--- src/rtl/ddc_out_fifo.sv ---
// ddc_out_fifo: first-word-fall-through output FIFO for decimated DDC samples.
// The upstream never stalls, so samples that arrive while full are dropped and
// flagged on a sticky overflow bit.
// Optional build macro DDC_FIFO_DROP_CNT_EN adds a saturating 16-bit drop counter;
// without it drop_cnt_out is tied to zero.

`ifndef M_O_3_DDC
`define M_O_3_DDC 8
`endif
`ifndef N_O_3_DDC
`define N_O_3_DDC 8
`endif

module ddc_out_fifo #(
  parameter int unsigned DATA_WIDTH   = `M_O_3_DDC + `N_O_3_DDC,
  parameter int unsigned DEPTH        = 16,
  parameter int unsigned AFULL_THRESH = 12
) (
  input  logic                     clk,
  input  logic                     rst,
  input  logic [DATA_WIDTH-1:0]    src_data_in,
  input  logic                     src_valid_in,
  output logic                     src_ready_out,
  output logic [DATA_WIDTH-1:0]    dst_data_out,
  output logic                     dst_valid_out,
  input  logic                     dst_ready_in,
  output logic [$clog2(DEPTH):0]   level_out,
  output logic                     almost_full_out,
  output logic                     overflow_out,
  input  logic                     clear_ovf_in,
  output logic [15:0]              drop_cnt_out
);

  localparam int unsigned PtrW = $clog2(DEPTH);

  logic [DATA_WIDTH-1:0] mem_q [DEPTH];

  // Pointers carry one extra MSB so that full and empty are distinguishable.
  logic [PtrW:0] wptr_q, wptr_d;
  logic [PtrW:0] rptr_q, rptr_d;
  logic [PtrW:0] level_q, level_d;
  logic          afull_q, afull_d;
  logic          ovf_q, ovf_d;

  logic full, empty, push, pop, drop;

  assign empty = (wptr_q == rptr_q);
  assign full  = (wptr_q[PtrW] != rptr_q[PtrW]) &&
                 (wptr_q[PtrW-1:0] == rptr_q[PtrW-1:0]);

  // A pop frees a slot in the same cycle, so a full FIFO can still accept a push.
  assign pop  = !empty && dst_ready_in;
  assign push = src_valid_in && (!full || pop);
  assign drop = src_valid_in && full && !pop;

  assign src_ready_out   = !full;
  assign dst_valid_out   = !empty;
  assign dst_data_out    = mem_q[rptr_q[PtrW-1:0]];
  assign level_out       = level_q;
  assign almost_full_out = afull_q;
  assign overflow_out    = ovf_q;

  // Next-state for pointers, occupancy and status flags.
  always_comb begin
    wptr_d  = push ? wptr_q + 1'b1 : wptr_q;
    rptr_d  = pop  ? rptr_q + 1'b1 : rptr_q;
    level_d = level_q;
    case ({push, pop})
      2'b10:   level_d = level_q + 1'b1;
      2'b01:   level_d = level_q - 1'b1;
      default: level_d = level_q;
    endcase
    afull_d = (32'(level_d) >= AFULL_THRESH);
    // Set wins over clear when both happen in one cycle.
    if (drop) begin
      ovf_d = 1'b1;
    end else if (clear_ovf_in) begin
      ovf_d = 1'b0;
    end else begin
      ovf_d = ovf_q;
    end
  end

  // Control state; reset discards all stored samples.
  always_ff @(posedge clk) begin
    if (rst) begin
      wptr_q  <= '0;
      rptr_q  <= '0;
      level_q <= '0;
      afull_q <= 1'b0;
      ovf_q   <= 1'b0;
    end else begin
      wptr_q  <= wptr_d;
      rptr_q  <= rptr_d;
      level_q <= level_d;
      afull_q <= afull_d;
      ovf_q   <= ovf_d;
    end
  end

  // Sample storage; no reset needed since contents are don't-care when empty.
  always_ff @(posedge clk) begin
    if (push && !rst) begin
      mem_q[wptr_q[PtrW-1:0]] <= src_data_in;
    end
  end

`ifdef DDC_FIFO_DROP_CNT_EN
  logic [15:0] drop_cnt_q, drop_cnt_d;

  // Saturating drop counter; a drop coinciding with a clear restarts at one.
  always_comb begin
    drop_cnt_d = drop_cnt_q;
    if (clear_ovf_in) begin
      drop_cnt_d = drop ? 16'd1 : 16'd0;
    end else if (drop && (drop_cnt_q != 16'hFFFF)) begin
      drop_cnt_d = drop_cnt_q + 16'd1;
    end
  end

  // Drop counter register.
  always_ff @(posedge clk) begin
    if (rst) begin
      drop_cnt_q <= '0;
    end else begin
      drop_cnt_q <= drop_cnt_d;
    end
  end

  assign drop_cnt_out = drop_cnt_q;
`else
  assign drop_cnt_out = 16'h0000;
`endif

endmodule

--- config.mk ---
export PLATFORM = ihp-sg13g2
export DESIGN_NAME = ddc_out_fifo
export DESIGN_NICKNAME = d
export VERILOG_FILES = /design/src/rtl/ddc_out_fifo.sv
export SDC_FILE = /design/constraint.sdc
export NUM_CORES = 1
export LEC_CHECK = 0
export BUFFER_PORTS_ARGS = -buffer_cell sg13g2_buf_1
export CORE_AREA = 18 18 211 214
export DETAILED_ROUTE_END_ITERATION = 8
export DIE_AREA = 0 0 229 232
export GPL_ROUTABILITY_DRIVEN = 0
export PLACE_DENSITY = 0.88
export SKIP_LAST_GASP = 1
export SLEW_MARGIN = 20
export SYNTH_ARGS = -nofsm -noshare
export SYNTH_HDL_FRONTEND = slang
export SYNTH_SLANG_ARGS = --single-unit
--- constraint.sdc ---
create_clock -name clk -period 2.6 [get_ports clk]
set_input_delay 0.39 -clock clk [delete_from_list [all_inputs] [get_ports clk]]
set_output_delay 0.39 -clock clk [all_outputs]
set_load 0.02 [all_outputs]
==> results.py, run 1 <==
metrics = {
    "clocking": {
        "cts.sinks": 277,
        "post_cts_resized": 0,
        "clockBufferDepth": 3,
        "clk_latency_ps": 300,
        "clkTransAtPathRegs_ps": 30,
        "cts_hold_buf": 0,
        "cts_setup_buffers": 0,
        "htree_levels": 3,
        "cts_tree": "built",
        "cts_buffers": 44,
        "clock-root-buffer": "buf_8",
    },
    "yosys": {
        "yosysWarnings": 1,
        "syn_avg_cell_area_um2": 28.4,
        "synth-seq-cells": 277,
        "ys_types": 29,
        "synthCells": 837,
        "netlist_area_mm2": 0.0238,
        "synth-seq-area-share_pct": 57.1,
    },
    "power": {
        "seqPwrFrac_pct": 56.4,
        "power.density_mw_per_mm2": 415,
        "finalPower_mw": 11.5,
        "swShare_pct": 17.1,
        "irDropWorstVdd_v": 0.00384,
        "power.switching_mw": 1.97,
        "internal_power_mw": 9.51,
        "cellLeakagePower_nw": 799,
        "power_frac_comb_pct": 10.7,
        "clock_power_share_pct": 32.9,
    },
    "floorplan": {
        "initial_core_util_pct": 64.1,
        "die_h_um": 232,
        "boundaryPins": 62,
        "coreArea_mm2": 0.0371,
        "die_area_mm2": 0.0531,
        "rows": 51,
        "nWellTaps": 0,
        "die_x_um": 229,
    },
    "route": {
        "drc": 0,
        "wl_per_cell_um": 33.5,
        "drt_iter0_markers": 360,
        "viasPerCell": 5.98,
        "drt-total-wl_um": 40500,
        "ant_nets": 0,
        "vias": 7253,
        "wl_metal4_um": 814,
        "wirelength_metal2_um": 22300,
        "drt_pass1_iterations": 4,
        "metal3WireLength_um": 17400,
    },
    "worst_setup_path": {
        "worstSetupEndpointType": "output port",
        "worstPathArrival_ps": 1730,
        "start_kind": "flip-flop",
        "critical-path-max-stage-delay_ps": 320,
        "worstSetupPathType": "reg -> out",
        "cp_max_fo": 8,
        "crit_path_cell_trace": "buf_2, buf_1, mux4_1, mux4_1, buf_1",
        "critPathRequiredTime_ps": 2210,
        "critical-path-slowest-cell": "mux4_1",
    },
    "placement": {
        "port-buffer-count": 45,
        "place_hpwl_um": 28100,
    },
    "finish": {
        "nets": 1229,
        "num-fill-cells": 1359,
        "areaGrowthSynthToFinish_pct": 16.3,
        "most-common-layout-cells": "dfrbpq_1, tiehi, mux2_1, buf_1, mux4_1",
        "antennaDiodeCount": 0,
        "drive_gt1_share_pct": 5.69,
    },
    "timing": {
        "worstMarginPinSlew_ps": 498,
        "hold_viol": 0,
        "relSlewSlack_pct": 80.2,
        "fin_crit_sh_pct": 81.4,
        "min_period_ps": 2120,
        "drv_slew": 0,
        "drv_fanout": 0,
        "finalSetupTns_ps": 0,
        "hold_ws_ps": 282,
        "rsz0062_at_grt": "no",
        "finalSetupViolations": 0,
        "fmax_ghz": 0.472,
        "finalClockSkew_ps": 8.67,
    },
    "grt": {
        "track_usage_pct": 10.1,
        "gr-total-overflow": 0,
        "grt_pass1_vias": 8005,
        "antenna_found_initial": 0,
        "grt_start_max_net_pins": 9,
        "grt_pass1_wl_um": 61500,
    },
    "worst_hold_path": {
        "hold_path.class": "in -> reg",
    },
    "outcome": {
        "outcome": "finished, final reports clean",
    },
    "run": {
        "max-cap-violations": 0,
    },
}
[state kept, by name (all words and copies together) (netlist names), named ones only]
signal           cells
level_out            5
rptr_q               5
overflow_out         1
almost_full_out      1
mem_q              256
wptr_q               5
[per-layer routing]
metal	GRT usage, %	share of wire [%]
Metal4	0.0565	2.0
Metal2	25.5	55
Metal3	15.9	43
Metal5	0	0
[area by class of cell]
type	instances	area (µm²)	area share [%]
Tie cell	293	2130	7.69
Timing Repair Buffer	143	1080	3.90
Inverter	5	27.2	0.0984
Sequential cell	277	13600	49.1
Multi-Input combinational cell	444	8790	31.8
Clock buffer	50	2050	7.42
[cell usage after synthesis]
master    number  share of area (%)
tiehi          1              0.031
inv_1          5               0.11
mux4_1        80                 13
and4_1         1              0.061
buf_2          6               0.23
and2_1         4               0.15
xnor2_1        8               0.49
buf_4          5               0.31
nand2_1       16               0.49
nand2b_1       7               0.27
nor3_2         1              0.069
a21oi_2        1              0.061
nor2b_1        4               0.15
nor2_1        24               0.73
nand2_2        1              0.046
and3_1         2               0.11
a22oi_1        2              0.091
tielo          1              0.031
a21oi_1        7               0.27
xor2_1        11               0.67
nand3_1        7               0.27
mux2_1       260                 20
dfrbpq_1     277                 57
buf_1         66                2.0
nor4_2         1              0.092
buf_8         32                3.2
or2_1          2              0.076
nand4_1        4               0.18
or3_1          1              0.053
[cell families after synthesis]
| family | count (synthesis) | share of synthesized area (%) |
|---|---|---|
| AO/OA/AOI/OAI | 10 | 0.420 |
| XOR/XNOR | 19 | 1.16 |
| AND/OR/NAND/NOR | 75 | 2.75 |
| multiplexers | 340 | 32.7 |
| flip-flops | 277 | 57.1 |
| buffers and inverters | 114 | 5.84 |
| other | 2 | 0.0611 |
[power by group through the flow]
stage / Sequential [mW] / Combinational [mW] / Clock [mW]
2_1_floorplan: 6.45 / 1.02 / 0
6_report: 6.48 / 1.23 / 3.78
4_1_cts: 6.47 / 1.22 / 3.79
3_3_place_gp: 6.50 / 1.19 / 0
5_1_grt: 6.50 / 1.31 / 3.94
3_5_place_dp: 6.52 / 1.21 / 0
[metrics by stage]
| stage | util, % | worst slack, ps | cell area, µm² | std cells |
|---|---|---|---|---|
| after floorplan | - | 989 | 25900 | 1128 |
| after global placement | 69.0 | 773 | 25600 | 1162 |
| after detailed placement | 69.0 | 730 | 25600 | 1162 |
| after CTS | 74.5 | 442 | 27600 | 1212 |
| after global routing | 74.5 | 344 | 27600 | 1212 |
| final | 74.5 | 483 | 27600 | 1212 |
[path summary, 6_finish.rpt]
kind                start         endpoint  slack, ps  cells after the start
max             flip-flop  dst_data_out[8]        480                      5
min          clear_ovf_in     overflow_out        280                      3
min reg2reg  overflow_out     overflow_out        300                      2
max reg2reg     rptr_q[4]      mem_q[2][0]        690                      7
[critical path: cells and delay by family, from the launching register on]
family / cells / cell delay (ps)
multiplexers: 2 / 510
flip-flops: 1 / 300
buffers and inverters: 3 / 620
Note: power is estimated with default switching activity, not from simulation.
==> inputs of run 2 (changes only) <==
--- a/config.mk
+++ b/config.mk
@@ -6,11 +6,11 @@
 export NUM_CORES = 1
 export LEC_CHECK = 0
 export BUFFER_PORTS_ARGS = -buffer_cell sg13g2_buf_1
-export CORE_AREA = 18 18 211 214
+export CORE_AREA = 18 18 219 222
 export DETAILED_ROUTE_END_ITERATION = 8
-export DIE_AREA = 0 0 229 232
+export DIE_AREA = 0 0 237 240
 export GPL_ROUTABILITY_DRIVEN = 0
-export PLACE_DENSITY = 0.88
+export PLACE_DENSITY = 0.82
 export SKIP_LAST_GASP = 1
 export SLEW_MARGIN = 20
 export SYNTH_ARGS = -nofsm -noshare
==> constraint.sdc (replaced) <==
create_clock -name clk -period 2.13 [get_ports clk]
set_input_delay 0.3195 -clock clk [delete_from_list [all_inputs] [get_ports clk]]
set_output_delay 0.3195 -clock clk [all_outputs]
set_load 0.02 [all_outputs]
==> results.py, run 2 (same netlist as run 1, synthesis figures left out) <==
metrics = {
    "outcome": {
        "outcome": "finished, final reports clean",
    },
    "worst_setup_path": {
        "worstSetupEndpointType": "output port",
        "worstSetupPathType": "reg -> out",
        "critPathRequiredTime_ps": 1810,
        "r2r_start": "rptr_q[4]",
        "worstPathArrival_ps": 1690,
        "worstReg2RegEnd": "mem_q[3][5]",
        "r2r_cells": 7,
        "start_kind": "flip-flop",
        "r2r_setup_slack_ps": 360,
        "critPathCapture": "dst_data_out[1]",
        "cp_max_fo": 8,
    },
    "clocking": {
        "clkTransAtPathRegs_ps": 30,
        "cts_buffers": 44,
        "clock-root-buffer": "buf_8",
        "htree_levels": 3,
        "clockBufferDepth": 3,
        "post_cts_resized": 1,
        "cts_tree": "built",
        "cts_setup_buffers": 0,
        "cts.sinks": 277,
        "cts_hold_buf": 0,
        "clk_latency_ps": 300,
    },
    "timing": {
        "rsz0062_at_grt": "no",
        "relSlewSlack_pct": 83.2,
        "hold_ws_ps": 216,
        "finalSetupTns_ps": 0,
        "min_period_ps": 2000,
        "fin_crit_sh_pct": 94.1,
        "drv_slew": 0,
        "worstMarginPinSlew_ps": 421,
        "finalSetupViolations": 0,
        "hold_viol": 0,
        "fmax_ghz": 0.499,
        "drv_fanout": 0,
        "finalClockSkew_ps": 3.92,
    },
    "grt": {
        "grt_pass1_vias": 8038,
        "track_usage_pct": 9.04,
        "gr-total-overflow": 0,
        "grt_pass1_wl_um": 59700,
        "antenna_found_initial": 0,
        "grt_start_max_net_pins": 9,
    },
    "route": {
        "metal3WireLength_um": 16900,
        "drt-total-wl_um": 38800,
        "wirelength_metal2_um": 21600,
        "wl_metal4_um": 319,
        "drt_pass1_iterations": 4,
        "wl_per_cell_um": 31.7,
        "drc": 0,
        "ant_nets": 0,
        "vias": 7156,
        "viasPerCell": 5.85,
        "drt_iter0_markers": 265,
    },
    "power": {
        "irDropWorstVdd_v": 0.00442,
        "power.density_mw_per_mm2": 503,
        "cellLeakagePower_nw": 981,
    },
    "finish": {
        "antennaDiodeCount": 0,
        "drive_gt1_share_pct": 7.69,
        "largest_register_ffs": 256,
        "most-common-layout-cells": "dfrbpq_1, tiehi, mux2_1, buf_1, mux4_1",
        "nets": 1240,
        "areaGrowthSynthToFinish_pct": 17.2,
    },
    "floorplan": {
        "nWellTaps": 0,
        "die_h_um": 240,
        "die_area_mm2": 0.0569,
        "coreArea_mm2": 0.0402,
        "initial_core_util_pct": 59.1,
        "boundaryPins": 62,
        "die_x_um": 237,
        "rows": 53,
    },
    "worst_hold_path": {
        "hold_path.class": "in -> reg",
    },
    "placement": {
        "port-buffer-count": 45,
        "place_hpwl_um": 28900,
    },
    "run": {
        "max-cap-violations": 0,
    },
}
run 2: cell count changes in the layout (fill, tap and decap cells not counted):
cell,before,now
buf_1,128,114
buf_2,14,29
buf_4,0,7
buf_8,11,14
run 2: routing by layer:
layer / up-vias / track usage, % / part of all wire [%]
Metal5: - / 0 / 0
Metal4: 0 / 0 / 0.82
Metal3: 49 / 14.8 / 44
Metal2: 3313 / 22.0 / 56
Metal1: 3794 / - / -
run 2: stage by stage:
step | power (mW) | utilization [%] | setup slack [ps] | std cells | cell area, µm²
final | 14.0 | 69.3 | 125 | 1223 | 27900
after global routing | 14.3 | 69.3 | 18.4 | 1223 | 27900
after CTS | 14.0 | 69.3 | -42.6 | 1223 | 27800
after detailed placement | 9.45 | 64.2 | 250 | 1173 | 25800
after global placement | 9.42 | 64.2 | 399 | 1172 | 25800
after floorplan | 9.11 | - | 589 | 1128 | 25900
run 2: power breakdown:
part | total (mW) | internal, mW | switching (mW)
combinational | 1.50 | 0.866 | 0.636
sequential | 7.89 | 7.69 | 0.201
clock | 4.61 | 3.06 | 1.54
run 2: how the worst min path moves through the flow:
stage | startpoint | end | depth (start not counted)
final | src_data_in[3] | mem_q[8][3] | 2
after global routing | src_data_in[3] | mem_q[8][3] | 2
after CTS | src_data_in[3] | mem_q[8][3] | 2
after detailed placement | mem_q[9][1] | mem_q[9][1] | 1
after global placement | overflow_out | overflow_out | 2
after floorplan | mem_q[4][12] | mem_q[4][12] | 1
run 2: cell type report:
class | count | area (µm²)
Clock buffer | 50 | 2050
Fill cell | 1627 | 12300
Inverter | 5 | 27.2
Multi-Input combinational cell | 444 | 8790
Sequential cell | 277 | 13600
Tie cell | 293 | 2130
Timing Repair Buffer | 154 | 1290
run 2: critical path, stage by stage (launching register included):
cell	delay (ps)
dfrbpq_1	320
buf_4	230
buf_2	210
mux4_1	280
mux4_1	210
buf_1	130
==> inputs of run 3 (changes only) <==
--- a/config.mk
+++ b/config.mk
@@ -5,13 +5,13 @@
 export SDC_FILE = /design/constraint.sdc
 export NUM_CORES = 1
 export LEC_CHECK = 0
+export ABC_AREA = 1
 export BUFFER_PORTS_ARGS = -buffer_cell sg13g2_buf_1
 export CORE_AREA = 18 18 219 222
 export DETAILED_ROUTE_END_ITERATION = 8
 export DIE_AREA = 0 0 237 240
 export GPL_ROUTABILITY_DRIVEN = 0
-export PLACE_DENSITY = 0.82
-export SKIP_LAST_GASP = 1
+export PLACE_DENSITY = 0.84
 export SLEW_MARGIN = 20
 export SYNTH_ARGS = -nofsm -noshare
 export SYNTH_HDL_FRONTEND = slang
==> results.py, run 3 <==
metrics = {
    "yosys": {
        "synthFlopType": "dfrbpq_1",
        "netlist_area_mm2": 0.0243,
        "yosys.area.top_type": "dfrbpq_1",
        "yosysWarnings": 1,
        "synthMostInstantiatedCell": "o21ai_1",
        "ys_types": 27,
        "synth-seq-area-share_pct": 55.7,
        "synth_area_leaders": "dfrbpq_1, o21ai_1, nand2_1",
        "yosysTopAreaCellShare_pct": 55.7,
        "synthCells": 1576,
        "synth-seq-cells": 277,
        "syn_avg_cell_area_um2": 15.4,
        "synth_commonest_cells": "o21ai_1, nand2_1, dfrbpq_1",
    },
    "worst_setup_path": {
        "worstSetupEndpointType": "output port",
        "cp_max_fo": 8,
        "r2r_cells": 14,
        "worstSetupPathType": "reg -> out",
        "r2r_start": "wptr_q[2]",
        "start_kind": "flip-flop",
        "worstPathArrival_ps": 1630,
        "critPathRequiredTime_ps": 1810,
        "r2r_setup_slack_ps": 270,
        "critPathCapture": "dst_data_out[2]",
        "worstReg2RegEnd": "mem_q[13][7]",
    },
    "power": {
        "internal_power_mw": 11.0,
        "cellLeakagePower_nw": 870,
        "power.switching_mw": 2.47,
        "power.density_mw_per_mm2": 464,
        "clock_power_share_pct": 34.3,
        "swShare_pct": 18.3,
        "power_frac_comb_pct": 8.3,
        "irDropWorstVdd_v": 0.0205,
        "seqPwrFrac_pct": 57.4,
    },
    "finish": {
        "multi_input_area_mm2": 0.00876,
        "antennaDiodeCount": 0,
        "ff_latch_area_mm2": 0.0136,
        "areaGrowthSynthToFinish_pct": 19.5,
        "most-common-layout-cells": "o21ai_1, nand2_1, tiehi, dfrbpq_1, buf_1",
        "layout.cells.non_filler": 2014,
        "nets": 2031,
        "num-fill-cells": 1786,
        "final_common_cell": "o21ai_1",
        "largest_register_ffs": 256,
        "drive_gt1_share_pct": 6.01,
    },
    "route": {
        "drt_pass1_iterations": 5,
        "drt_iter0_markers": 766,
        "drt-total-wl_um": 50300,
        "vias": 11800,
        "viasPerCell": 5.84,
        "ant_nets": 0,
        "wl_per_cell_um": 25.0,
        "drc": 0,
    },
    "outcome": {
        "outcome": "finished, final reports clean",
    },
    "grt": {
        "antenna_found_initial": 0,
        "grt_use_metal4_pct": 0.419,
        "grt_start_max_net_pins": 9,
        "track_usage_pct": 11.6,
        "grt_util_metal3_pct": 17.5,
        "grt_busiest_layer": "Metal2",
        "grt_pass1_vias": 11600,
        "use_metal2_pct": 29.4,
        "grt_pass1_wl_um": 78400,
        "gr-total-overflow": 0,
    },
    "timing": {
        "finalSetupViolations": 0,
        "hold_viol": 0,
        "rsz0062_at_grt": "no",
        "worstMarginPinSlew_ps": 319,
        "fin_crit_sh_pct": 91.4,
        "drv_fanout": 0,
        "finalClockSkew_ps": 8.58,
        "relSlewSlack_pct": 87.3,
        "fmax_ghz": 0.513,
        "min_period_ps": 1950,
        "drv_slew": 0,
        "finalSetupTns_ps": 0,
    },
    "clocking": {
        "clk_latency_ps": 310,
        "cts_buffers": 44,
        "cts.sinks": 277,
        "cts_tree": "built",
        "clock-root-buffer": "buf_8",
        "clockBufferDepth": 3,
        "htree_levels": 3,
        "clkTransAtPathRegs_ps": 20,
        "cts_hold_buf": 0,
    },
    "floorplan": {
        "initial_core_util_pct": 60.6,
        "nWellTaps": 0,
        "coreArea_mm2": 0.0402,
        "die_area_mm2": 0.0569,
        "die_x_um": 237,
        "rows": 53,
        "die_h_um": 240,
        "boundaryPins": 62,
    },
    "placement": {
        "port-buffer-count": 45,
        "place_hpwl_um": 37000,
        "dp_cells": 1964,
    },
    "worst_hold_path": {
        "hold_path.class": "in -> reg",
    },
    "run": {
        "max-cap-violations": 0,
    },
}
-- run 3: cell types whose count changed in the layout (fill, tap and decap cells not counted), moves of 11 or more --
cell      before  now
nand3_1        7  126
a21oi_1        7  111
inv_1          5  143
mux2_1       260    0
nand2b_1       7   44
nand2_2        1   27
nand2_1       16  300
xor2_1        11    0
mux4_1        80    0
buf_1        114  206
o21ai_1        0  363
-- run 3: critical path, stage by stage, from the launching register on --
cell      delay [ps]
dfrbpq_2         250
inv_2            140
buf_8            120
buf_1            170
a21oi_1          140
o21ai_1           70
nand3_1           60
nand3_1          110
nand2_1          100
buf_1            170
-- run 3: what timing repair did --
action	in CTS	in global routing
setup buffers	0	0
endpoints found under the setup margin	3	15
resized for setup	3	15
-- run 3: power by group through the flow --
stage | Clock [mW] | Sequential [mW] | Combinational [mW]
finish | 4.63 | 7.75 | 1.11
global route | 4.82 | 7.77 | 1.25
CTS | 4.62 | 7.75 | 1.09
detailed placement | 0 | 7.80 | 1.07
global placement | 0 | 7.79 | 1.03
floorplan | 0 | 7.75 | 0.757
-- run 3: routing by layer --
metal | part of all wire, % | wire (µm) | vias to the layer above
Metal1 | - | - | 5960
Metal2 | 52 | 26200 | 5345
Metal3 | 42 | 21000 | 457
Metal4 | 6.0 | 3010 | 4
Metal5 | 0.058 | 29 | -
-- run 3: cells by family after synthesis --
logic type	count (synthesis)	synth area share [%]
and+or+nand+nor	530	17.8
DFF	277	55.7
AOI/OAI and AO/OA	476	17.8
buffers and inverters	284	8.21
xor gates and xnor gates	7	0.417
other	2	0.0596
-- run 3: worst min path at each step --
stage	startpoint	end	slack (ps)	cells past startpoint
6_report	src_data_in[7]	mem_q[1][7]	210	3
3_5_place_dp	mem_q[12][8]	mem_q[12][8]	280	2
2_1_floorplan	mem_q[10][0]	mem_q[10][0]	270	2
3_3_place_gp	mem_q[12][5]	mem_q[12][5]	270	2
5_1_grt	src_data_in[7]	mem_q[1][7]	180	3
4_1_cts	src_data_in[7]	mem_q[1][7]	180	3
-- run 3: metrics by stage --
stage | hold WS, ps | worst slack (ps) | cell area [µm²] | power (mW) | utilization (%)
floorplan | 266 | 715 | 26500 | 8.51 | -
global placement | 275 | 332 | 27000 | 8.82 | 67.2
detailed placement | 278 | 321 | 27000 | 8.87 | 67.2
CTS | 184 | 41.0 | 29100 | 13.5 | 72.3
global route | 181 | 3.74 | 29100 | 13.9 | 72.4
finish | 212 | 182 | 29100 | 13.5 | 72.4
-- run 3: cell type report --
| type | count | share of cell area (%) |
|---|---|---|
| Timing Repair Buffer | 234 | 6.06 |
| Sequential cell | 277 | 46.7 |
| Inverter | 147 | 2.78 |
| Multi-Input combinational cell | 1013 | 30.1 |
| Tie cell | 293 | 7.31 |
| Clock buffer | 50 | 7.05 |
